## src/rtl/lime_mc_sequencer.sv

```systemverilog
// Multi-cycle control sequencer for the Lime core: handshakes with variable-latency
// memory, detects memory timeouts, supports HALT and counts retired instructions.
module lime_mc_sequencer #(
  parameter int              OPW         = 7,
  parameter int              ALUOPW      = 4,
  parameter int              CNTW        = 16,
  parameter int              TOW         = 8,
  parameter int              MEM_TIMEOUT = 64,
  parameter logic [OPW-1:0]  OP_LW       = 7'h10,
  parameter logic [OPW-1:0]  OP_SW       = 7'h11,
  parameter logic [OPW-1:0]  OP_BEQ      = 7'h20,
  parameter logic [OPW-1:0]  OP_BLT      = 7'h21,
  parameter logic [OPW-1:0]  OP_JMP      = 7'h22,
  parameter logic [OPW-1:0]  OP_HALT     = 7'h7F,
  parameter logic [ALUOPW-1:0] ADD_OP    = 4'h0,
  parameter logic [ALUOPW-1:0] SUB_OP    = 4'h1,
  parameter int              IMM_BIT     = 6
) (
  input  logic              CLK,
  input  logic              reset,
  input  logic [OPW-1:0]    opcode,
  input  logic              mem_ready,
  output logic              pc_write,
  output logic              ior_d,
  output logic              mem_req,
  output logic              mem_we,
  output logic              ir_write,
  output logic              mem2reg,
  output logic              reg_write,
  output logic [1:0]        alu_src_a,
  output logic [1:0]        alu_src_b,
  output logic [ALUOPW-1:0] alu_op,
  output logic              pc_src,
  output logic              branch,
  output logic [1:0]        branch_type,
  output logic [3:0]        state,
  output logic              halted,
  output logic              fault,
  output logic [CNTW-1:0]   retired
);

  typedef enum logic [3:0] {
    S_FETCH    = 4'd0,
    S_DECODE   = 4'd1,
    S_EXEC     = 4'd2,
    S_WB_ALU   = 4'd3,
    S_MEM_ADDR = 4'd4,
    S_MEM_RD   = 4'd5,
    S_WB_MEM   = 4'd6,
    S_MEM_WR   = 4'd7,
    S_BRANCH   = 4'd8,
    S_JUMP     = 4'd9,
    S_HALT     = 4'd10,
    S_FAULT    = 4'd11
  } state_t;

  localparam bit            TO_EN    = (MEM_TIMEOUT != 0);
  localparam logic [TOW-1:0] TO_LIMIT = TO_EN ? TOW'(MEM_TIMEOUT - 1) : {TOW{1'b0}};

  state_t          state_r;
  state_t          next_state_s;
  logic [TOW-1:0]  wait_r;
  logic [TOW-1:0]  wait_next_s;
  logic [CNTW-1:0] retired_r;
  logic            retire_s;
  logic            mem_state_s;
  logic            timeout_s;

  assign timeout_s = TO_EN && (wait_r == TO_LIMIT);
  assign state     = state_r;
  assign retired   = retired_r;

  // Next-state, retirement and control strobes, all decoded from the current state.
  always_comb begin
    next_state_s = state_r;
    retire_s     = 1'b0;
    mem_state_s  = 1'b0;
    pc_write     = 1'b0;
    ior_d        = 1'b0;
    mem_req      = 1'b0;
    mem_we       = 1'b0;
    ir_write     = 1'b0;
    mem2reg      = 1'b0;
    reg_write    = 1'b0;
    alu_src_a    = 2'd0;
    alu_src_b    = 2'd0;
    alu_op       = ADD_OP;
    pc_src       = 1'b0;
    branch       = 1'b0;
    branch_type  = 2'd0;
    halted       = 1'b0;
    fault        = 1'b0;
    case (state_r)
      S_FETCH: begin
        mem_state_s = 1'b1;
        mem_req     = 1'b1;
        if (mem_ready) begin
          ir_write     = 1'b1;
          pc_write     = 1'b1;
          alu_src_b    = 2'd1;
          next_state_s = S_DECODE;
        end else if (timeout_s) begin
          next_state_s = S_FAULT;
        end else begin
          next_state_s = S_FETCH;
        end
      end
      S_DECODE: begin
        alu_src_b = 2'd2;
        if (opcode == OP_HALT) begin
          next_state_s = S_HALT;
          retire_s     = 1'b1;
        end else if ((opcode == OP_LW) || (opcode == OP_SW)) begin
          next_state_s = S_MEM_ADDR;
        end else if ((opcode == OP_BEQ) || (opcode == OP_BLT)) begin
          next_state_s = S_BRANCH;
        end else if (opcode == OP_JMP) begin
          next_state_s = S_JUMP;
        end else begin
          next_state_s = S_EXEC;
        end
      end
      S_EXEC: begin
        alu_src_a    = 2'd1;
        alu_src_b    = opcode[IMM_BIT] ? 2'd2 : 2'd0;
        alu_op       = opcode[ALUOPW-1:0];
        next_state_s = S_WB_ALU;
      end
      S_WB_ALU: begin
        reg_write    = 1'b1;
        retire_s     = 1'b1;
        next_state_s = S_FETCH;
      end
      S_MEM_ADDR: begin
        alu_src_a    = 2'd1;
        alu_src_b    = 2'd2;
        next_state_s = (opcode == OP_SW) ? S_MEM_WR : S_MEM_RD;
      end
      S_MEM_RD: begin
        mem_state_s = 1'b1;
        mem_req     = 1'b1;
        ior_d       = 1'b1;
        if (mem_ready) begin
          ir_write     = 1'b1;
          next_state_s = S_WB_MEM;
        end else if (timeout_s) begin
          next_state_s = S_FAULT;
        end else begin
          next_state_s = S_MEM_RD;
        end
      end
      S_WB_MEM: begin
        reg_write    = 1'b1;
        mem2reg      = 1'b1;
        retire_s     = 1'b1;
        next_state_s = S_FETCH;
      end
      S_MEM_WR: begin
        mem_state_s = 1'b1;
        mem_req     = 1'b1;
        mem_we      = 1'b1;
        ior_d       = 1'b1;
        if (mem_ready) begin
          retire_s     = 1'b1;
          next_state_s = S_FETCH;
        end else if (timeout_s) begin
          next_state_s = S_FAULT;
        end else begin
          next_state_s = S_MEM_WR;
        end
      end
      S_BRANCH: begin
        alu_src_a    = 2'd1;
        alu_op       = SUB_OP;
        branch       = 1'b1;
        pc_src       = 1'b1;
        branch_type  = (opcode == OP_BLT) ? 2'd1 : 2'd0;
        retire_s     = 1'b1;
        next_state_s = S_FETCH;
      end
      S_JUMP: begin
        pc_write     = 1'b1;
        pc_src       = 1'b1;
        retire_s     = 1'b1;
        next_state_s = S_FETCH;
      end
      S_HALT: begin
        halted       = 1'b1;
        next_state_s = S_HALT;
      end
      S_FAULT: begin
        fault        = 1'b1;
        next_state_s = S_FAULT;
      end
      default: begin
        next_state_s = S_FAULT;
      end
    endcase
  end

  // The wait counter is held at zero outside memory states, so entry always starts from 0.
  always_comb begin
    if (mem_state_s && !mem_ready) begin
      wait_next_s = wait_r + TOW'(1);
    end else begin
      wait_next_s = {TOW{1'b0}};
    end
  end

  // State, wait counter and retired-instruction counter registers.
  always_ff @(posedge CLK or posedge reset) begin
    if (reset) begin
      state_r   <= S_FETCH;
      wait_r    <= {TOW{1'b0}};
      retired_r <= {CNTW{1'b0}};
    end else begin
      state_r <= next_state_s;
      wait_r  <= wait_next_s;
      if (retire_s) begin
        retired_r <= retired_r + CNTW'(1);
      end else begin
        retired_r <= retired_r;
      end
    end
  end

endmodule
```

## config.mk

```make
export PLATFORM = ihp-sg13g2
export DESIGN_NAME = lime_mc_sequencer
export DESIGN_NICKNAME = d
export VERILOG_FILES = /design/src/rtl/lime_mc_sequencer.sv
export SDC_FILE = /design/constraint.sdc
export NUM_CORES = 1
export LEC_CHECK = 0
export ABC_AREA = 1
export BUFFER_PORTS_ARGS = -buffer_cell sg13g2_buf_2
export CORE_MARGIN = 25
export CORE_UTILIZATION = 47
export DETAILED_ROUTE_END_ITERATION = 12
export GPL_ROUTABILITY_DRIVEN = 0
export PLACE_DENSITY = 0.78
export SYNTH_ARGS = -nofsm -noshare
export SYNTH_HDL_FRONTEND = slang
export SYNTH_SLANG_ARGS = --single-unit
```

## constraint.sdc

```tcl
create_clock -name CLK -period 1.2 [get_ports CLK]
set_input_delay 0.12 -clock CLK [delete_from_list [all_inputs] [get_ports CLK]]
set_output_delay 0.12 -clock CLK [all_outputs]
set_load 0.02 [all_outputs]
```

Word level (Yosys, flattened, before mapping)
Cells that the tools add are included.

storage, ports and cells
  register bits = 28
  latch bits = 0
  RAM bits = 0
  memory bits (read-only) = 0
  bits of input ports = 10
  word-level logic and storage cells = 70
  memories kept = 0

operators by class
  add/subtract/negate cells = 2
  multiply operators = 0
  divide/modulo/power cells = 0
  magnitude comparators = 0
  equality and inequality tests = 18
  shift-type cells = 0
  multiplexer cells = 34
  bitwise logic cells = 0
  reductions and logical operators = 13

operators with widths
  cell                   count
  $mux 4                 10
  $pmux 4 s8             1
  $eq 7x6->1 const B     3
  $add 16x1->16 const B  1
  $eq 4x3->1 const B     4
  $eq 4x4->1 const B     4
  $mux 1                 16
  $eq 7x5->1 const B     2
  $reduce_or 2->1        5
  $add 8x1->8 const B    1
  $eq 4x2->1 const B     2
  $eq 8x6->1 const B     1
  $mux 8                 1
  $pmux 4 s2             1
  $eq 7x7->1 const B     1
  $pmux 2 s3             1
  $reduce_or 3->1        2
  $eq 4x1->1 const B     1
  $logic_not 4->1        1
  $mux 2                 2
  $reduce_or 4->1        1
  $pmux 1 s3             1
  $logic_or 1x1->1       2
  $pmux 1 s2             1
  other kinds (2)        2

Logic depth before layout (Yosys ltp)
Gate-level depths: netlist (run 1).

  depth after elaboration = 6
  depth in mapped cells = 11

Worst setup path before layout (run 1)
No wires, ideal clock.

  kind = reg2reg
  start = register state_r[2] (netlist: state[2])
  end = register retired_r[15] (netlist: retired[15])
  arrival = 1.242 ns
  data required time = 1.080 ns
  setup slack = -0.161 ns
  stages on the path, launching flop included = 11
  path buffers = 1
  clock period less this slack = 1.361 ns
  path through = dfrbpq_1 -> nand2_2 -> nor2_2 -> a21oi_1 -> nand3_1 -> buf_4 -> nand3_1 -> nor3_2 -> nand2_1 -> nand2_1 -> nand2_1

between the ends
  word-level cells in the longest chain between the ends = 3
  elaborated cells between the ends (all ways) = 8

RTL lines
  what                                RTL line  source
  start: declaration                  60        state_t state_r;
  start signal: assignment            217       state_r <= next_state_s;
  $eq 4x4->1 (tied with other cells)  93        case (state_r)
  $reduce_or 4->1 (no source line)    --
  $pmux 1 s3 (*)                      93
  end signal: assignment              215       retired_r <= {CNTW{1'b0}};
  end signal: assignment              220       retired_r <= retired_r + CNTW'(1);
  end signal: assignment              222       retired_r <= retired_r;
  end: declaration                    64        logic [CNTW-1:0] retired_r;

Every way passes the cells marked *; elsewhere a longest branch is shown, timed or not.
A chain may end at the register's enable or synchronous reset.

Worst setup path in the final report (run 1)
  start = register state_r[3] (netlist: state[3])
  end = output ir_write

between the ends
  word-level cells in the longest chain between the ends = 3
  elaborated cells between the ends (all ways) = 4

RTL lines
  what                                           RTL line  source
  $eq 4x3->1 or $logic_not 4->1 (tied branches)  93
  $reduce_or 2->1 (no source line) (*)           --
  $mux 1 (*)                                     --
  end: declaration                               27        output logic ir_write,

Marks and branches as above.

==> impl_metrics.yaml, run 1 <==
run_status:
  status: "finished, violations left"
  violations: "negative setup slack"
place:
  dp_slack_ps: -79.7
  port_buffers: 48
  dpl.hpwl_mm: 4.90
  place_inst: 277
critical_path:
  rr_worst_depth: 9
  slowest_delay_ps: 220
  crit_buf_inv: 5
  cp.required_ps: 1080
  path_delay_family: "buffers and inverters"
  path_cells: "inv_8 -> nand2_2 -> buf_1 -> buf_2 -> nor3_2 -> inv_2 -> nor2_2 -> a21o_1 -> buf_8"
  r2r_slack_ps: -10
  r2r_end: "retired[14]"
  rr_startpoint: "retired[2]"
  worstSetupPathType: "flip-flop to output port"
  crit_arrival_ps: 1100
  end_kind: "output port"
  critPathSlowestCell: "dfrbpq_2"
  path_max_fanout: 6
  start_kind: "flip-flop"
timing:
  final_max_slew_viol_count: 0
  fin_skew_ps: 4.30
  max_slew_margin_pct: 89.4
  hold_ws_ps: 188
  finalCriticalPeriod_ps: 1220
  fin_setup_tns_ps: -69.3
  fmax_mhz: 817
  drv_fanout: 0
  setup_slack_ps: -24.4
  finalSetupViolations: 4
  tightestPinTransition_ps: 266
  period_share_pct: 102
  rsz0062_at_grt: "yes"
  hold_violations: 0
synthesis:
  synth_cells: 204
  synth_seq_cells: 28
  synth_area_per_cell_sq_um: 14.1
  synth_mux_area_share_pct: 0
  seq_area_frac_synth_pct: 47.5
  yosys.area_share.simple_pct: 35.0
  synth_compound_area_share_pct: 4.65
  yosys_warnings: 1
  syn-cell-area_sq_um: 2880
  synth_area_leaders: "dfrbpq_1 48%, nor2_1 7.5%, nand2_1 6.8%"
  synth_top_cell_by_area: "dfrbpq_1"
  synth_xor_area_share_pct: 5.03
  synth_comb_area_leader: "simple AND/OR/NAND/NOR gates"
  synth.top_cell.area_share_pct: 47.5
  ys_types: 27
route:
  drtIter0Drc: 69
  wl_per_cell_microns: 20.7
  routed_via_density: 5.25
  drtPass1Iterations: 4
  routed_wl_mm: 6.39
  antenna_left: 0
  vias: 1623
  metal2_length_mm: 3.80
  dr_wl_metal4_microns: 149
  drc_errors: 0
  metal3_length_mm: 2.44
power_and_ir_drop:
  p_per_area_nw_per_um2: 420
  leakagePower_nw: 142
  max-vdd-ir-drop_mv: 4.90
global_routing:
  grt_max_degree: 9
  grt_pass1_vias: 1614
  antenna_found_initial: 0
  grt_overflow_total: 0
  grt_pass1_wl_mm: 9.76
  track_usage_pct: 5.24
finish:
  ff_latch_area_sq_um: 1380
  fillers: 317
  fin_cells: 309
  finalCoreUtilization_pct: 66.6
  diodes: 0
  drive_gt1_share_pct: 32.0
  finalNetCount: 318
  multi_input_area_sq_um: 1360
  areaGrowthSynthToFinish_pct: 35.7
clock_network:
  cts_tree: "built"
  cts-htree-levels: 2
  cts.sinks: 28
  cts-buffers-inserted: 5
  clock_latency_ps: 190
  clk_pin_slew_ps: 50
  clockRootBuffer: "buf_4"
  clockBufferDepth: 2
  ctsHoldBuffers: 0
min_path:
  hp-start: "mem_ready"
  min_to: "state[2]"
  worstHoldPathType: "primary input to flip-flop"
  hold_depth: 3
floorplan:
  initial_utilization_pct: 49.1
  n_tap_cell: 0
  ios: 51
  die_h_microns: 128
  dieArea_sq_um: 16500
  fp-row-count: 20
  die_width_microns: 128
  core_sq_um: 5880
run:
  cap_viol_max_count: 0
## state kept, by name (all words and copies together), names as in the netlist
| name | flops |
|---|---|
| wait_r | 8 |
| state | 4 |
| retired | 16 |
## layer usage
metal | GRT usage (%) | share of wire, %
Metal5 | 0 | 0
Metal4 | 0.231 | 2.3
Metal2 | 13.8 | 59
Metal3 | 7.64 | 38
## cells in the mapped netlist
master    number
o21ai_1        4
inv_8          1
dfrbpq_1      28
inv_1         28
nor3_1        15
inv_4          1
buf_1          2
nor4_1         3
nand3_1       13
nor2b_1       10
nor2_1        30
nand2b_1       1
and2_1         2
inv_2          1
nand2_2        4
nand2_1       27
buf_4          1
and4_1         1
nand4_1        5
nor3_2         2
and3_1         1
tielo          1
a21o_1         2
nor2_2         3
a21oi_1        8
xnor2_1        6
xor2_1         4
## through the flow
stage	cell area, sq um	power, mW
2_1_floorplan	2900	1.27
3_3_place_gp	3510	1.29
3_5_place_dp	3510	1.29
4_1_cts	3720	1.65
5_1_grt	3920	1.69
6_report	3920	1.65
## worst reg2reg max path, stage by stage, from the launching register on
cell and delay (ps):
dfrbpq_1 190, nand2_1 80, nor3_1 130, nand3_1 130
nor2_1 100, nand3_1 150, buf_2 120, nor2b_2 60
nand3_1 70, a21oi_1 70
## worst max-delay path by stage
| stage | cells after the start | start | slack, ps | to |
|---|---|---|---|---|
| 4_1_cts | 10 | state[3] | 0.1 | retired[14] |
| 6_report | 9 | state[3] | -20 | ir_write |
| 2_1_floorplan | 10 | state[2] | -90 | retired[15] |
| 5_1_grt | 10 | state[2] | -120 | retired[15] |
| 3_3_place_gp | 10 | state[3] | -90 | retired[3] |
| 3_5_place_dp | 10 | state[2] | -80 | retired[3] |
## power breakdown
part	switching, mW	internal [mW]	total (mW)
clock	0.191	0.182	0.374
sequential	0	1.23	1.23
combinational	0.0293	0.0148	0.0442
## cell usage in the layout (no fill, tap or decap), drive strengths merged
cell    count
buf       107
nor2       33
nand2      31
inv        31
dfrbpq     28
nor3       17
nand3      13
nor2b      10
a21oi       8
xnor2       6
nand4       5
xor2        4
o21ai       4
nor4        3
and2        2
a21o        2
tielo       2
and4        1
and3        1
nand2b      1
## timing repair
item,in CTS,in global routing
pin swaps,2,10
resized for setup,1,30
setup buffers,16,11
cloned,0,0
endpoints found under the setup margin,6,27
## cells by family (layout without fill, tap and decap cells)
kind of cell,Yosys count,in the layout
compound gates,14,14
xor+xnor,10,10
buf+inv,34,138
flops,28,28
other cells,1,2
simple gates,117,117
## cell type report
| cell class | count | share of cell area, % |
|---|---|---|
| sequential | 28 | 35.2 |
| multi-input combinational | 141 | 34.8 |
| timing repair buffer | 99 | 22.2 |
| inverter | 31 | 5.00 |
| clock buffer | 8 | 2.41 |
| tie | 2 | 0.371 |
(Power assumes the default switching activity.)
==> run 2, diff against run 1 <==
==> constraint.sdc (replaced) <==
create_clock -name CLK -period 1.2 [get_ports CLK]
set_input_delay 0.06 -clock CLK [delete_from_list [all_inputs] [get_ports CLK]]
set_output_delay 0.06 -clock CLK [all_outputs]
set_load 0.02 [all_outputs]
==> run 2 against run 1 <==
  * The run still ends with negative setup slack unresolved
  * Largest cell class unchanged
  * Power is essentially flat
  * Utilization fell by 2.4 points
  * Routed wire length shrank 2.2%
  * First-iteration DRC count grew 97%
  * Register-to-register slack got worse by 20 ps
==> impl_metrics.yaml, run 2 (same netlist as run 1, synthesis figures left out) <==
floorplan:
  initial_utilization_pct: 49.1
  n_tap_cell: 0
  core_sq_um: 5880
  dieArea_sq_um: 16500
  ios: 51
  fp-row-count: 20
  die_width_microns: 128
  die_h_microns: 128
clock_network:
  clockBufferDepth: 2
  cts_tree: "built"
  clockRootBuffer: "buf_4"
  clk_pin_slew_ps: 50
  ctsHoldBuffers: 0
  cts-htree-levels: 2
  cts.sinks: 28
  clock_latency_ps: 200
  cts-buffers-inserted: 5
route:
  dr_wl_metal4_microns: 156
  drtPass1Iterations: 4
  metal3_length_mm: 2.31
  routed_via_density: 5.24
  vias: 1576
  drtIter0Drc: 136
  metal2_length_mm: 3.78
  antenna_left: 0
  drc_errors: 0
  wl_per_cell_microns: 20.7
  routed_wl_mm: 6.24
finish:
  largest_reg_flops: 16
  areaGrowthSynthToFinish_pct: 30.9
  finalCoreUtilization_pct: 64.2
  mostFrequentLayoutCells: "51 x buf_2, 42 x buf_1, 26 x nand2_1, 26 x inv_1"
  ff_latch_area_sq_um: 1380
  diodes: 0
  layout_commonest_cell: "buf_2"
  multi_input_area_sq_um: 1340
  drive_gt1_share_pct: 28.6
  fillers: 324
  finalNetCount: 310
  fin_area_sq_um: 3780
timing:
  fin_skew_ps: 1.58
  hold_violations: 0
  rsz0062_at_grt: "yes"
  finalCriticalPeriod_ps: 1230
  tightestPinTransition_ps: 263
  finalSetupViolations: 2
  fin_setup_tns_ps: -55.2
  final_max_slew_viol_count: 0
  drv_fanout: 0
  period_share_pct: 103
  setup_slack_ps: -33.2
  max_slew_margin_pct: 89.5
  hold_ws_ps: 119
  fmax_mhz: 811
critical_path:
  critPathSlowestCell: "dfrbpq_2"
  r2r_slack_ps: -30
  crit_buf_inv: 3
  startpoint: "state[0]"
  path_cells: "inv_1 -> nand2_1 -> nor2_2 -> nor2b_2 -> nand3_1 -> nand3_1 -> buf_4 -> buf_1 -> nor2b_1 -> nand3_1 -> a21oi_1"
  cp_common_cell: "nand3_1"
  end_kind: "flip-flop"
  rr_startpoint: "state[0]"
  crit_arrival_ps: 1310
  slowest_delay_ps: 210
  start_kind: "flip-flop"
  worstSetupPathType: "flip-flop to flip-flop"
  cp.required_ps: 1280
  path_max_fanout: 4
  path_delay_family: "simple AND/OR/NAND/NOR gates"
power_and_ir_drop:
  leakagePower_nw: 149
  max-vdd-ir-drop_mv: 4.22
  power_mw: 1.65
  p_per_area_nw_per_um2: 436
place:
  dpl_cell_area_sq_um: 3480
  port_buffers: 48
  dpl.hpwl_mm: 4.90
global_routing:
  grt_max_degree: 9
  antenna_found_initial: 0
  grt_pass1_vias: 1576
  grt_pass1_wl_mm: 9.27
  grt_overflow_total: 0
  track_usage_pct: 5.04
run_status:
  violations: "negative setup slack"
  status: "finished, violations left"
min_path:
  worstHoldPathType: "primary input to flip-flop"
  hp-start: "mem_ready"
run:
  cap_viol_max_count: 0
run 2: cell count changes in the layout (fill, tap and decap cells not counted):
cell / before / now
nor2b_2: 3 / 2
nor3_1: 12 / 13
buf_8: 3 / 0
nand2_2: 7 / 5
buf_2: 55 / 51
buf_4: 5 / 6
nor4_2: 1 / 0
nand2_1: 24 / 26
nor2b_1: 7 / 8
buf_1: 44 / 42
nor3_2: 5 / 4
inv_2: 5 / 3
inv_1: 24 / 26
nor4_1: 2 / 3
run 2: stage by stage:
stage                     std cells  setup slack [ps]
final                           301             -33.2
after global routing            301              -127
after CTS                       283              6.99
after detailed placement        274             -57.6
after global placement          274             -34.0
after floorplan                 205             -93.7
run 2: what timing repair did:
action | CTS | global route
pin swaps | 1 | 8
cloned | 0 | 0
setup buffers | 1 | 18
setup endpoints to repair | 5 | 16
resized for setup | 2 | 13
run 2: power by group:
group	internal (mW)	switching (mW)
clock network	0.182	0.195
logic	0.0134	0.0284
registers	1.23	0
total	1.42	0.223
run 2: layout make-up:
cell class / count / share of cell area (%)
clock buffers: 8 / 2.50
inverters: 31 / 5.09
multi-input cells: 141 / 35.4
flip-flops and latches: 28 / 36.5
tie cells: 2 / 0.384
repair buffers: 91 / 20.1
run 2: worst paths after layout:
path | depth (start not counted) | end
setup / recovery | 11 | retired[14]
hold / removal | 3 | state[2]
setup reg to reg | 11 | retired[14]
max in group asynchronous | 3 | wait_r[5]
hold reg to reg | 1 | retired[6]
min in group asynchronous | 2 | retired[2]
run 2: worst min-delay path, cell delays in order:
cell     delay [ps]
buf_2            90
o21ai_1          80
nand2_1          30
run 2: layer usage:
metal / track usage (%) / vias up / share of wire [%]
Metal5: 0 / - / 0
Metal4: 0 / 0 / 2.5
Metal3: 7.26 / 25 / 37
Metal2: 13.6 / 686 / 60
Metal1: - / 865 / -
==> run 3, diff against run 2 <==
- PLACE_DENSITY: 0.78 -> 0.77
==> run 3 against run 2 <==
  * Sequential power barely moved
  * Largest cell class unchanged
  * Register-to-register slack improved by 30 ps
  * First-iteration DRC count fell by 18%
  * The run still ends with negative setup slack unresolved
  * Global-route usage rose by 0.30 points
  * Via count rose by 1.6%
  * Hold slack got worse by 0.99 ps
  * Utilization barely moved
  * Die area did not move
  * Sequential cell count did not move
  * Non-clock buffer count fell by 6
  * Combinational power rose by 1%
==> impl_metrics.yaml, run 3 (same netlist as run 1, synthesis figures left out) <==
run_status:
  status: "finished, violations left"
  violations: "negative setup slack"
critical_path:
  end_kind: "flip-flop"
  path_cells: "inv_4 -> nand2_2 -> nor2_2 -> nand3_1 -> nand3_1 -> nand3_1 -> buf_2 -> buf_2 -> buf_1 -> xnor2_1"
  start_kind: "flip-flop"
  path_delay_family: "simple AND/OR/NAND/NOR gates"
  slowest_delay_ps: 230
  cp_common_cell: "nand3_1"
  cp.required_ps: 1280
  crit_buf_inv: 4
  critPathSlowestCell: "dfrbpq_2"
  crit_arrival_ps: 1280
  worstSetupPathType: "flip-flop to flip-flop"
  r2r_slack_ps: -0.7
  path_max_fanout: 5
global_routing:
  grt_overflow_total: 0
  grt_max_degree: 9
  grt_pass1_vias: 1604
  track_usage_pct: 5.33
  grt_pass1_wl_mm: 9.68
  antenna_found_initial: 0
place:
  dpl.hpwl_mm: 5.11
  port_buffers: 48
  dp_slack_ps: -35.3
floorplan:
  fp-row-count: 20
  ios: 51
  die_h_microns: 128
  dieArea_sq_um: 16500
  core_sq_um: 5880
  n_tap_cell: 0
  initial_utilization_pct: 49.1
  die_width_microns: 128
clock_network:
  cts.sinks: 28
  clockRootBuffer: "buf_4"
  clockBufferDepth: 2
  cts-htree-levels: 2
  cts-buffers-inserted: 5
  clock_latency_ps: 200
  clk_pin_slew_ps: 50
  cts_tree: "built"
power_and_ir_drop:
  max-vdd-ir-drop_mv: 2.93
  combPwrFrac_pct: 2.6
  power.internal_mw: 1.42
  p_per_area_nw_per_um2: 436
  p_switching_mw: 0.224
  leakagePower_nw: 152
  pwr-share-clk_pct: 22.9
  swShare_pct: 13.6
  p_seq_share_pct: 74.5
finish:
  layout_commonest_cell: "buf_2"
  largest_reg_flops: 16
  mostFrequentLayoutCells: "51 x buf_2, 35 x buf_1, 27 x nor2_1"
  areaGrowthSynthToFinish_pct: 30.9
  finalNetCount: 304
  drive_gt1_share_pct: 31.2
  diodes: 0
timing:
  finalCriticalPeriod_ps: 1200
  fmax_mhz: 833
  rsz0062_at_grt: "yes"
  hold_ws_ps: 118
  max_slew_margin_pct: 89.5
  finalSetupViolations: 1
  final_max_slew_viol_count: 0
  setup_slack_ps: -0.736
  fin_skew_ps: 3.58
  period_share_pct: 100
  tightestPinTransition_ps: 262
  drv_fanout: 0
  hold_violations: 0
route:
  drc_errors: 0
  drtPass1Iterations: 4
  vias: 1602
  antenna_left: 0
  routed_via_density: 5.43
  routed_wl_mm: 6.58
  wl_per_cell_microns: 22.3
  drtIter0Drc: 111
min_path:
  worstHoldPathType: "primary input to flip-flop"
run:
  cap_viol_max_count: 0
## run 3: changes by cell type in the layout (fill, tap and decap cells not counted), sizes merged
cell | before | now
buf | 99 | 93
## run 3: area by class of cell
type | count | area [sq um]
flip-flops and latches | 28 | 1380
multi-input cells | 141 | 1360
repair buffers | 85 | 733
inverters | 31 | 198
tie cells | 2 | 14.5
clock buffers | 8 | 94.3
fillers | 310 | 2100
## run 3: timing repair
action	CTS	global route
gates resized for setup	2	22
hold buffers	0	0
gates cloned	0	0
setup buffers	1	12
pin swaps	1	7
setup endpoints to repair	4	24
## run 3: final timing paths
check	startpoint	to	cells after the start
worst max-delay path	state[2]	retired[11]	10
worst min-delay path	mem_ready	state[2]	3
worst max register to register	state[2]	retired[11]	10
worst min register to register	wait_r[0]	wait_r[0]	1
max in group asynchronous	reset	state[1]	3
min in group asynchronous	reset	wait_r[2]	2
## run 3: per-stage QoR
step                      setup TNS [ps]  instance area [sq um]  util, %  total power, mW  cells
final                             -0.736                   3780     64.3             1.65    295
after global routing                -436                   3780     64.3             1.69    295
after CTS                              0                   3590     61.1             1.65    283
after detailed placement           -40.9                   3480     59.3             1.29    274
after global placement             -85.4                   3480     59.3             1.29    274
after floorplan                     -207                   2900        -             1.27    205
## run 3: worst min-delay path, delay by kind of cell
kind | cells | cell delay (ps)
simple gates | 1 | 30
compound gates | 1 | 80
buf+inv | 1 | 90
## run 3: per-layer routing
| metal | global-route usage [%] | share of wire [%] | vias up | wire (microns) |
|---|---|---|---|---|
| Metal2 | 14.1 | 59 | 704 | 3880 |
| Metal4 | 0 | 2.9 | 0 | 192 |
| Metal1 | - | - | 853 | - |
| Metal5 | 0 | 0 | - | 0 |
| Metal3 | 7.93 | 38 | 45 | 2510 |
## run 3: power by group through the flow
stage                     sequential (mW)  combinational (mW)  clock (mW)
after global placement               1.25              0.0410           0
after CTS                            1.23              0.0417       0.383
after floorplan                      1.25              0.0208           0
after detailed placement             1.25              0.0416           0
final                                1.23              0.0425       0.377
after global routing                 1.23              0.0467       0.421
